--- src/rtl/ecc_column_deserializer_if.sv ---
`default_nettype none
// ============================================================================
// Module      : ecc_column_deserializer_if
// Description : Column-stream input and codeword output bundle for
//               ecc_column_deserializer.
//               master : column source and codeword consumer (testbench or
//                        upstream/downstream logic)
//               slave  : the deserializer itself
// Ports       : in_data/in_valid/in_sof/in_ready  column stream
//               cw_data/cw_valid/cw_ready         codeword handshake
//               sync_err/drop_count               framing status
// Revision    : 1.0 - initial release
// ============================================================================
interface ecc_column_deserializer_if #(
  parameter int COLS   = 15,
  parameter int COL_W  = 7,
  parameter int DROP_W = 8
);
  logic [COL_W-1:0]      in_data;
  logic                  in_valid;
  logic                  in_sof;
  logic                  in_ready;
  logic [COLS*COL_W-1:0] cw_data;
  logic                  cw_valid;
  logic                  cw_ready;
  logic                  sync_err;
  logic [DROP_W-1:0]     drop_count;

  modport master (
    output in_data, in_valid, in_sof, cw_ready,
    input  in_ready, cw_data, cw_valid, sync_err, drop_count
  );

  modport slave (
    input  in_data, in_valid, in_sof, cw_ready,
    output in_ready, cw_data, cw_valid, sync_err, drop_count
  );
endinterface
`default_nettype wire

--- src/rtl/ecc_column_deserializer.sv ---
`default_nettype none
// ============================================================================
// Module      : ecc_column_deserializer
// Description : Assembles a codeword from a stream of COL_W-bit columns
//               (beat k carries codeword bits [COL_W*k +: COL_W]), presents
//               it under valid/ready, flags framing slips and keeps a
//               saturating count of discarded beats / abandoned frames.
// Ports       : clk    - single rising-edge clock
//               rst_n  - synchronous active-low reset
//               bus    - slave side of ecc_column_deserializer_if
// Revision    : 1.0 - initial release
// ============================================================================
module ecc_column_deserializer #(
  parameter int COLS   = 15,
  parameter int COL_W  = 7,
  parameter int CNT_W  = 4,
  parameter int DROP_W = 8
) (
  input  wire logic clk,
  input  wire logic rst_n,
  ecc_column_deserializer_if.slave bus
);

  typedef enum logic [1:0] {
    S_IDLE    = 2'd0,
    S_COLLECT = 2'd1,
    S_HOLD    = 2'd2
  } state_t;

  localparam logic [CNT_W-1:0] c_LAST = CNT_W'(COLS - 1);

  state_t                r_state;
  state_t                w_state_nxt;
  logic [CNT_W-1:0]      r_beat_cnt;
  logic [CNT_W-1:0]      w_beat_nxt;
  logic [COLS*COL_W-1:0] r_cw_data;
  logic                  r_sync_err;
  logic [DROP_W-1:0]     r_drop_count;

  logic                  w_accept;
  logic                  w_col_we;
  logic [CNT_W-1:0]      w_col_idx;
  logic                  w_slip;

  // in_ready depends on state only, so cw_ready never reaches in_ready.
  assign bus.in_ready   = (r_state != S_HOLD);
  assign w_accept       = bus.in_valid & bus.in_ready;
  assign bus.cw_valid   = (r_state == S_HOLD);
  assign bus.cw_data    = r_cw_data;
  assign bus.sync_err   = r_sync_err;
  assign bus.drop_count = r_drop_count;

  always_comb begin
    w_state_nxt = r_state;
    w_beat_nxt  = r_beat_cnt;
    w_col_we    = 1'b0;
    w_col_idx   = '0;
    w_slip      = 1'b0;
    case (r_state)
      S_IDLE: begin
        if (w_accept) begin
          if (bus.in_sof) begin
            w_col_we = 1'b1;
            if (COLS == 1) begin
              w_state_nxt = S_HOLD;
            end else begin
              w_beat_nxt  = CNT_W'(1);
              w_state_nxt = S_COLLECT;
            end
          end else begin
            // Beat outside any frame: discard and report.
            w_slip = 1'b1;
          end
        end
      end
      S_COLLECT: begin
        if (w_accept) begin
          w_col_we = 1'b1;
          if (bus.in_sof) begin
            // Restart on the new sof; the partial frame counts as one drop.
            w_slip     = 1'b1;
            w_beat_nxt = CNT_W'(1);
          end else begin
            w_col_idx = r_beat_cnt;
            if (r_beat_cnt == c_LAST) begin
              w_beat_nxt  = '0;
              w_state_nxt = S_HOLD;
            end else begin
              w_beat_nxt = r_beat_cnt + CNT_W'(1);
            end
          end
        end
      end
      S_HOLD: begin
        if (bus.cw_ready) begin
          w_state_nxt = S_IDLE;
        end
      end
      default: begin
        w_state_nxt = S_IDLE;
        w_beat_nxt  = '0;
      end
    endcase
  end

  always_ff @(posedge clk) begin
    if (!rst_n) begin
      r_state    <= S_IDLE;
      r_beat_cnt <= '0;
    end else begin
      r_state    <= w_state_nxt;
      r_beat_cnt <= w_beat_nxt;
    end
  end

  // Columns are never cleared between frames: a completed frame rewrites
  // every column before cw_valid is raised.
  always_ff @(posedge clk) begin
    if (!rst_n) begin
      r_cw_data    <= '0;
      r_sync_err   <= 1'b0;
      r_drop_count <= '0;
    end else begin
      r_sync_err <= w_slip;
      if (w_slip && (r_drop_count != {DROP_W{1'b1}})) begin
        r_drop_count <= r_drop_count + DROP_W'(1);
      end
      if (w_col_we) begin
        r_cw_data[int'(w_col_idx)*COL_W +: COL_W] <= bus.in_data;
      end
    end
  end

endmodule
`default_nettype wire

--- src/flat_wrapper.sv ---
// flat-port wrapper written by rule: the top's interface ports become plain ports
module ecc_column_deserializer_flat 
#(
  parameter int COLS   = 15,
  parameter int COL_W  = 7,
  parameter int CNT_W  = 4,
  parameter int DROP_W = 8
)
  (clk, rst_n, bus_in_data, bus_in_valid, bus_in_sof, bus_cw_ready, bus_in_ready, bus_cw_data, bus_cw_valid, bus_sync_err, bus_drop_count);
  ecc_column_deserializer_if #(.COLS(COLS), .COL_W(COL_W), .DROP_W(DROP_W)) bus_i ();
  input  wire logic clk;
  input  wire logic rst_n;
  input wire logic [$bits(bus_i.in_data)-1:0] bus_in_data;
  input wire logic [$bits(bus_i.in_valid)-1:0] bus_in_valid;
  input wire logic [$bits(bus_i.in_sof)-1:0] bus_in_sof;
  input wire logic [$bits(bus_i.cw_ready)-1:0] bus_cw_ready;
  output wire logic [$bits(bus_i.in_ready)-1:0] bus_in_ready;
  output wire logic [$bits(bus_i.cw_data)-1:0] bus_cw_data;
  output wire logic [$bits(bus_i.cw_valid)-1:0] bus_cw_valid;
  output wire logic [$bits(bus_i.sync_err)-1:0] bus_sync_err;
  output wire logic [$bits(bus_i.drop_count)-1:0] bus_drop_count;
  assign bus_i.in_data = bus_in_data;
  assign bus_i.in_valid = bus_in_valid;
  assign bus_i.in_sof = bus_in_sof;
  assign bus_i.cw_ready = bus_cw_ready;
  assign bus_in_ready = bus_i.in_ready;
  assign bus_cw_data = bus_i.cw_data;
  assign bus_cw_valid = bus_i.cw_valid;
  assign bus_sync_err = bus_i.sync_err;
  assign bus_drop_count = bus_i.drop_count;
  ecc_column_deserializer #(.COLS(COLS), .COL_W(COL_W), .CNT_W(CNT_W), .DROP_W(DROP_W)) u_core (.clk(clk), .rst_n(rst_n), .bus(bus_i));
endmodule
--- config.mk ---
export PLATFORM = ihp-sg13g2
export DESIGN_NAME = ecc_column_deserializer_flat
export DESIGN_NICKNAME = d
export VERILOG_FILES = /design/src/rtl/ecc_column_deserializer_if.sv /design/src/rtl/ecc_column_deserializer.sv /design/src/flat_wrapper.sv
export SDC_FILE = /design/constraint.sdc
export NUM_CORES = 1
export LEC_CHECK = 0
export BUFFER_PORTS_ARGS = -buffer_cell sg13g2_buf_1
export CAP_MARGIN = 25
export CORE_UTILIZATION = 40
export CTS_CLUSTER_SIZE = 7
export DETAILED_ROUTE_END_ITERATION = 7
export GPL_TIMING_DRIVEN = 0
export PLACE_DENSITY_LB_ADDON = 0.3
export SYNTH_ARGS = -nofsm -noshare
export SYNTH_HDL_FRONTEND = slang
export SYNTH_SLANG_ARGS = --single-unit
--- constraint.sdc ---
create_clock -name clk -period 1.3 [get_ports clk]
set_clock_uncertainty 0.15 [all_clocks]
set_input_delay 0.26 -clock clk [delete_from_list [all_inputs] [get_ports clk]]
set_output_delay 0.26 -clock clk [all_outputs]
set_load 0.02 [all_outputs]
==> impl_metrics.toml, run 1 <==
[worst_setup_path]
end_kind = "flip-flop"
crit_chain = "nand3b_1 > buf_4 > buf_16 > buf_16 > buf_16 > buf_1 > nor3_2 > a21oi_2 > a21o_1"
cp.required_ns = 1.40
cp_num_buf_inv = 5
critical_path_class = "flip-flop to flip-flop"
slowest_delay_ns = 0.19
startpoint_type = "flip-flop"
r2r_start = "u_core.r_state[0]"
cp_top_family = "buffers and inverters"
startpoint = "u_core.r_state[0]"
cp.arrival_ns = 1.53
cpMaxStageDelayCell = "dfrbpq_2"
cp_max_fo = 7
cp_common_cell = "buf_16"

[die]
die_w_um = 198
dieArea_um2 = 39100
dieHeight_um = 198
initial_core_util_pct = 41.1
rows = 42
taps = 0
ios = 128
core_um2 = 25800

[drt]
drt_iter0_markers = 326
vias = 5295
remaining_drc_errors = 0
first_pass_iters = 4
avgViaCountPerCell = 5.46
wirelength_mm = 25.8
routedWlPerCell_um = 26.6
antenna_left = 0

[finish]
fill_cells = 1340
final_area_um2 = 15600
syn_to_final_growth_pct = 47.4
drive_gt1_share_pct = 21.2
diodes = 0
nets = 976

[global_routing]
grt_pass1_vias = 5479
grt_use_total_pct = 8.73
antenna_found_initial = 0
grt_max_degree = 17
grt_pass1_wl_mm = 38.5
grt_overflow = 0

[synth]
synth_area_leaders = "dfrbpq_1 56%, a21o_1 6.7%, nor2_1 4.2%"
syn_area_per_cell_um2 = 17.7
synth.top_cell.area_share_pct = 55.6
synth_ff_type = "dfrbpq_1"
yosysSeqAreaShare_pct = 55.6
synth-seq-cells = 120
synth_warnings = 1
netlist_instances = 597
synth_cell_types = 31
yosys.area.top_type = "dfrbpq_1"
syn_area_um2 = 10600

[timing]
fmax_mhz = 701
rsz0062_at_grt = "true"
drv_fanout = 1
setup_viol = 97
hold_violations = 0
worst_slack_ns = -0.127
fin_crit_ns = 1.43
slew_viol_final = 0
worstMarginPinSlew_ns = 0.272
period_share_pct = 110
relSlewSlack_pct = 89.2

[power_and_ir_drop]
clkPwrFrac_pct = 48.7
switching_power_mw = 1.66
power.leakage_nw = 752
seqPwrFrac_pct = 48.2
comb_power_share_pct = 3.2
cellPowerDensity_nw_per_um2 = 672
switching_share_pct = 15.8
vdd_drop_max_uv = 10800
intPower_mw = 8.81
p_total_mw = 10.5

[min_path]
hold_path.class = "input pin to flip-flop"
hold_path.startpoint = "bus_in_sof"

[placed_design]
place_area_um2 = 12500
dp_hpwl_mm = 18.2
numPortBuffers = 118
gp_congestion = 0.497

[cts]
clkTransAtPathRegs_ns = 0.02
cts_buffer_depth = 3
cts_root_buf = "buf_8"
clk-insertion-delay-late_ns = 0.37
tritoncts = "built"
cts.htree.levels = 5
cts_buffers = 49
cts_sinks = 120

[outcome]
violations = "fanout limit, setup timing"
status = "finished, violations left"

[run]
maxCapViolations = 0
-- worst paths after layout --
path	slack [ns]	end	cells after the start
setup / recovery	-0.13	u_core.bus.cw_data[34]	9
hold / removal	0.06	u_core.r_beat_cnt[0]	4
setup reg to reg	-0.13	u_core.bus.cw_data[34]	9
hold reg to reg	0.14	u_core.bus.cw_data[82]	2
-- timing repair --
| item | 4_1_cts | 5_1_grt |
|---|---|---|
| hold buffers | 3 | 0 |
| pin swaps | 64 | 42 |
| endpoints found under the hold margin | 5 | 0 |
| resized for setup | 91 | 75 |
| setup buffers | 45 | 27 |
| endpoints found under the setup margin | 107 | 121 |
-- kinds of logic (layout without fill, tap and decap cells) --
kind of cell,Yosys count,in the layout,share of synthesized area [%]
other,1,120,0.0686
and+or+nand+nor,243,243,21.9
DFF,120,120,55.6
AOI/OAI and AO/OA,124,124,13.0
buffers and inverters,98,352,7.67
muxes,9,9,1.54
xor gates and xnor gates,2,2,0.274
-- flip-flops by register name, summed over array words and instances (netlist names) --
| signal | cells |
|---|---|
| u_core.r_beat_cnt | 4 |
| u_core.bus.drop_count | 8 |
| u_core.r_state | 2 |
| u_core.bus.cw_data | 105 |
| u_core.bus.sync_err | 1 |
-- power groups by stage --
stage	Sequential, mW	Combinational (mW)	Clock [mW]
CTS	5.04	0.303	5.15
global placement	5.08	0.256	0
finish	5.04	0.330	5.10
global route	5.04	0.363	5.34
detailed placement	5.08	0.267	0
floorplan	5.09	0.179	0
-- worst min-delay path, delay by kind of cell --
family	cells	cell delay [ns]
AOI/OAI and AO/OA	2	0.13
buffers and inverters	1	0.05
and+or+nand+nor	1	0.06
-- layout by cell type (no fill, tap or decap), types with 11 or more instances in the layout --
cell type	n
nand4_1	20
nand3_1	22
and2_1	19
buf_2	28
a21oi_1	11
buf_16	31
buf_4	12
a21oi_2	19
buf_8	53
buf_1	183
nand2b_1	29
nor2_1	38
dfrbpq_1	114
nand2_2	11
nand2_1	21
nor2_2	23
tiehi	120
a21o_1	56
o21ai_1	34
or4_1	15
nor3_1	11
inv_1	39
-- synthesized netlist by cell type (all sizes together) (2+ instances only) --
library cell	count
dfrbpq	120
buf	64
nor2	61
a21o	56
inv	34
o21ai	34
nand2	32
a21oi	30
nand2b	30
nand3	22
and2	20
nand4	20
nor3	18
or4	15
mux2	9
nor4	8
nand3b	5
and4	4
a22oi	3
nor2b	3
or2	3
or3	2
xnor2	2
-- cell type report --
| class | count | area, um2 | area share [%] |
|---|---|---|---|
| clock inverters | 8 | 43.5 | 0.279 |
| tie cells | 120 | 871 | 5.59 |
| multi-input cells | 378 | 4130 | 26.5 |
| repair buffers | 207 | 2140 | 13.7 |
| plain buffers | 54 | 818 | 5.25 |
| clock buffers | 49 | 1500 | 9.65 |
| inverters | 34 | 201 | 1.29 |
| flip-flops and latches | 120 | 5890 | 37.8 |
-- stage by stage --
step	util [%]	hold slack [ns]	std cells	setup TNS (ns)	setup WS, ns
3_5_place_dp	48.7	0.129	860	-58.88	-0.734
5_1_grt	60.5	0.0530	970	-13.69	-0.199
4_1_cts	58.4	0.0297	955	-10.36	-0.148
3_3_place_gp	47.9	0.125	834	-24.73	-0.311
2_1_floorplan	-	0.178	716	-0.162	-0.00512
6_report	60.5	0.0560	970	-6.47	-0.127
-- routing by layer --
metal / GRT usage [%] / wire (um) / vias up
Metal1: - / - / 2737
Metal2: 22.4 / 13800 / 2403
Metal3: 13.2 / 10800 / 150
Metal4: 0.352 / 1140 / 5
Metal5: 0 / 37 / -
(Power assumes the default switching activity.)
==> inputs of run 2 (changes only) <==
CORE_UTILIZATION = 30   (was 40)
GPL_TIMING_DRIVEN = not set   (was 0)
==> run 2 against run 1 <==
Effect of this change:
- the run still ends with fanout limit, setup timing unresolved
- maximum frequency increased by 8.0%
- cell area decreased by 3.5%
- sequential share of layout area increased by 1.3 points
- critical endpoint is now u_core.bus.cw_data[25]
- worst hold slack improved by 0.046 ns
- utilization decreased by 17 points
- non-clock buffer count decreased by 8
- critical path type unchanged
- largest power group unchanged
- via count decreased by 4.0%
- highest routed layer is now Metal4
- count of clock-buffer cells in the layout unchanged
- sequential power about the same
- sequential cell count unchanged
- largest cell class unchanged
==> impl_metrics.toml, run 2 (synthesis gave the netlist of run 1 again) <==
[outcome]
status = "finished, violations left"
violations = "fanout limit, setup timing"

[worst_setup_path]
cp_max_fo = 8
cpMaxStageDelayCell = "dfrbpq_2"
startpoint_type = "flip-flop"
r2r_slack_ns = -0.02
reg2reg_depth = 8
crit_chain = "nand3b_1 > buf_8 > buf_4 > nor4_2 > buf_4 > buf_2 > nand2_1 > a21oi_1"
rr_endpoint = "u_core.bus.cw_data[25]"
cp_common_cell = "buf_4"
end_kind = "flip-flop"
slowest_delay_ns = 0.19
r2r_start = "u_core.r_state[0]"
cp.arrival_ns = 1.41
critical_path_class = "flip-flop to flip-flop"
cp.required_ns = 1.38

[power_and_ir_drop]
vdd_drop_max_uv = 5630
cellPowerDensity_nw_per_um2 = 696
p_total_mw = 10.5
power.leakage_nw = 1320

[cts]
clk-insertion-delay-late_ns = 0.37
cts.htree.levels = 5
cts_sinks = 120
tritoncts = "built"
cts_buffer_depth = 3
cts_root_buf = "buf_8"
clkTransAtPathRegs_ns = 0.02
cts_buffers = 49

[die]
ios = 128
dieHeight_um = 223
dieArea_um2 = 49600
core_um2 = 34700
rows = 49
initial_core_util_pct = 30.5
die_w_um = 223
taps = 0

[timing]
period_share_pct = 102
hold_violations = 0
hold-worst-slack_ns = 0.102
worst_slack_ns = -0.0213
slew_viol_final = 0
drv_fanout = 1
fmax_mhz = 757
worstMarginPinSlew_ns = 0.295
setup_viol = 5
relSlewSlack_pct = 88.2
fin_tns_setup_ns = -0.0429
rsz0062_at_grt = "true"
fin_crit_ns = 1.32

[finish]
seq_area_um2 = 5890
syn_to_final_growth_pct = 42.3
multi_input_area_um2 = 4020
final_common_cell = "buf_1"
diodes = 0
largest_reg_flops = 105
fill_cells = 2111
nets = 968
drive_gt1_share_pct = 18.1
final_cell_mix = "185 x buf_1, 120 x tiehi, 115 x dfrbpq_1, 63 x buf_8, 56 x a21o_1"

[global_routing]
grt_use_total_pct = 6.86
antenna_found_initial = 0
grt_pass1_vias = 5299
grt_max_degree = 17
grt_pass1_wl_mm = 38.1
grt_overflow = 0

[run]
maxCapViolations = 0

[min_path]
worstHoldPathCells = 4
hold_path.startpoint = "bus_in_valid"
hold_path.class = "input pin to flip-flop"
worstHoldEndpoint = "u_core.r_state[0]"

[drt]
remaining_drc_errors = 0
vias = 5082
wirelength_mm = 25.5
first_pass_iters = 4
metal2_length_mm = 13.9
routedWlPerCell_um = 26.5
wl_metal4_um = 331
avgViaCountPerCell = 5.28
metal3_wirelength_mm = 11.2
drt_iter0_markers = 157
antenna_left = 0

[placed_design]
dp_slack_ns = -0.179
gp_congestion = 0.487
numPortBuffers = 127
dp_hpwl_mm = 19.6
==> run 2: stage by stage <==
step	instance area (um2)	utilization, %	cells
floorplan	11500	-	716
global placement	12900	37.1	886
detailed placement	12900	37.1	886
CTS	14500	41.9	949
global route	15100	43.4	962
finish	15100	43.4	962
==> run 2: worst max path at each step <==
stage                      start                      to  slack (ns)  cells past startpoint
2_1_floorplan         bus_in_sof  u_core.bus.cw_data[16]      -0.005                      8
3_3_place_gp          bus_in_sof  u_core.bus.cw_data[59]       -0.19                      8
3_5_place_dp          bus_in_sof  u_core.bus.cw_data[59]       -0.18                      8
4_1_cts        u_core.r_state[0]            bus_in_ready       -0.03                      4
5_1_grt        u_core.r_state[0]  u_core.bus.cw_data[25]       -0.08                      8
6_report       u_core.r_state[0]  u_core.bus.cw_data[25]       -0.02                      8
==> run 2: area by class of cell <==
| class | count | area share (%) |
|---|---|---|
| Clock buffer | 49 | 9.99 |
| Clock inverter | 8 | 0.289 |
| Inverter | 34 | 1.28 |
| Multi-Input combinational cell | 378 | 26.7 |
| Sequential cell | 120 | 39.1 |
| Tie cell | 120 | 5.79 |
| Timing Repair Buffer | 253 | 16.9 |
==> run 2: worst max-delay path: cells and delay by family, from the launching register on <==
| family | cells | cell delay, ns |
|---|---|---|
| buf+inv | 4 | 0.44 |
| flops | 1 | 0.19 |
| compound gates | 1 | 0.09 |
| simple gates | 3 | 0.32 |
==> run 2: power breakdown <==
group,total (mW),internal (mW),switching (mW)
clock network,5.12,3.66,1.46
logic,0.316,0.110,0.205
registers,5.04,5.03,0.00981
==> run 2: routing by layer <==
metal | vias up | part of all wire (%) | GRT usage (%)
Metal4 | 0 | 1.3 | 0
Metal1 | 2719 | - | -
Metal3 | 63 | 44 | 11.0
Metal2 | 2300 | 55 | 17.1
Metal5 | - | 0 | 0
==> run 2: what timing repair did <==
action                                  in CTS  in global routing
setup buffers                                5                 13
endpoints found under the setup margin      36                100
endpoints found under the hold margin        1                  0
resized for setup                           14                 67
pin swaps                                    5                 77
hold buffers                                 1                  0
==> inputs of run 3 (changes only) <==
BUFFER_PORTS_ARGS = not set   (was -buffer_cell sg13g2_buf_1)
DONT_BUFFER_PORTS = 1   (was not set)
==> run 3 against run 2 <==
Effect of this change:
- the run still ends with fanout limit, setup timing unresolved
- critical path depth is 4 lower
- total power is 0.11% higher
- register-to-register slack hardly changed
- first-iteration DRC count is 15% higher
- clock power hardly changed
==> impl_metrics.toml, run 3 (synthesis gave the netlist of run 1 again) <==
[outcome]
status = "finished, violations left"
violations = "fanout limit, setup timing"

[worst_setup_path]
cp.arrival_ns = 0.92
r2r_start = "u_core.r_state[0]"
reg2reg_depth = 7
cp.required_ns = 0.89
startpoint = "u_core.r_state[1]"
r2r_slack_ns = -0.02
rr_endpoint = "u_core.bus.cw_data[14]"
end_kind = "output port"
startpoint_type = "flip-flop"
critical_path_class = "flip-flop to output port"
cp_max_fo = 3

[die]
dieHeight_um = 223
rows = 49
ios = 128
dieArea_um2 = 49600
core_um2 = 34700
initial_core_util_pct = 30.5
taps = 0
die_w_um = 223

[finish]
nets = 845
drive_gt1_share_pct = 20.1
largest_reg_flops = 105
fill_cells = 2130
multi_input_area_um2 = 4010
final_common_cell = "tiehi"
final_cell_mix = "120 x tiehi, 115 x dfrbpq_1, 66 x buf_8, 56 x a21o_1, 51 x buf_1"
stdcell_count = 842
final_area_um2 = 14300
final_util_pct = 41.3
seq_area_um2 = 5890
syn_to_final_growth_pct = 35.3

[power_and_ir_drop]
p_total_mw = 10.5
cellPowerDensity_nw_per_um2 = 733
vdd_drop_max_uv = 14600
power.leakage_nw = 1370

[min_path]
worstHoldPathCells = 4
hold_path.class = "input pin to flip-flop"
hold_path.startpoint = "bus_in_sof"
worstHoldEndpoint = "u_core.bus.sync_err"

[timing]
period_share_pct = 102
hold_violations = 0
drv_fanout = 1
setup_viol = 19
fin_tns_setup_ns = -0.240
worstMarginPinSlew_ns = 0.280
worst_slack_ns = -0.0322
rsz0062_at_grt = "true"
slew_viol_final = 0
fin_crit_ns = 1.33
hold-worst-slack_ns = 0.0264
fmax_mhz = 751
relSlewSlack_pct = 88.8

[drt]
routedWlPerCell_um = 31.1
remaining_drc_errors = 0
wirelength_mm = 26.2
avgViaCountPerCell = 5.65
vias = 4755
first_pass_iters = 4
antenna_left = 0
drt_iter0_markers = 180

[run]
maxCapViolations = 0

[cts]
tritoncts = "built"
clk-insertion-delay-late_ns = 0.38
cts_buffers = 49
cts_root_buf = "buf_8"
cts_buffer_depth = 3
cts.htree.levels = 5
cts_sinks = 120
clkTransAtPathRegs_ns = 0.02

[global_routing]
grt_pass1_vias = 4851
antenna_found_initial = 0
grt_use_total_pct = 7.02
grt_pass1_wl_mm = 37.9
grt_max_degree = 19
grt_overflow = 0

[placed_design]
dp_hpwl_mm = 17.7
place_area_um2 = 11900
gp_congestion = 0.488
dp_cells = 742
dp_slack_ns = -0.0901
numPortBuffers = 0
## run 3: changes by cell type in the layout (fill, tap and decap cells not counted), moves of 3 or more
cell,delta
antennanp,+3
buf_1,-134
buf_2,-5
buf_8,+3
dlygate4sd3_1,+14
## run 3: worst max path at each step
stage	slack (ns)	depth (start not counted)	to
floorplan	-0.005	8	u_core.bus.cw_data[16]
global placement	-0.07	7	u_core.bus.cw_data[84]
detailed placement	-0.09	7	u_core.bus.cw_data[14]
CTS	-0.03	4	bus_cw_valid
global route	-0.15	6	u_core.bus.cw_data[45]
finish	-0.03	4	bus_cw_valid
## run 3: layer usage
metal | routed length (um) | up-vias | part of all wire (%) | GRT usage [%]
Metal1 | - | 2491 | - | -
Metal4 | 402 | 0 | 1.5 | 0.0177
Metal3 | 11700 | 67 | 45 | 11.5
Metal5 | 0 | - | 0 | 0
Metal2 | 14100 | 2197 | 54 | 17.1
## run 3: final cells by class
cell class,count,share of cell area (%)
Antenna cell,3,0.114
Clock buffer,49,10.5
Clock inverter,8,0.304
Inverter,34,1.39
Multi-Input combinational cell,378,28.0
Sequential cell,120,41.1
Tie cell,120,6.09
Timing Repair Buffer,130,12.4
## run 3: where the power goes
group,switching (mW),total (mW),internal (mW)
clock network,1.49,5.15,3.66
registers,0.0182,5.05,5.03
logic,0.186,0.291,0.105
total,1.69,10.5,8.80
## run 3: timing repair
action                     4_1_cts  5_1_grt
pin swaps                       10       62
hold endpoints to repair        64        0
resized for setup               20       53
cloned                           0        0
setup endpoints to repair       49      108
setup buffers                    9       13
hold buffers                    15        0
## run 3: critical path, cell delays in order, from the launching register on
cell and delay, ns:
dfrbpq_2 0.19, buf_8 0.08, inv_8 0.02, nor2_2 0.11
buf_2 0.14
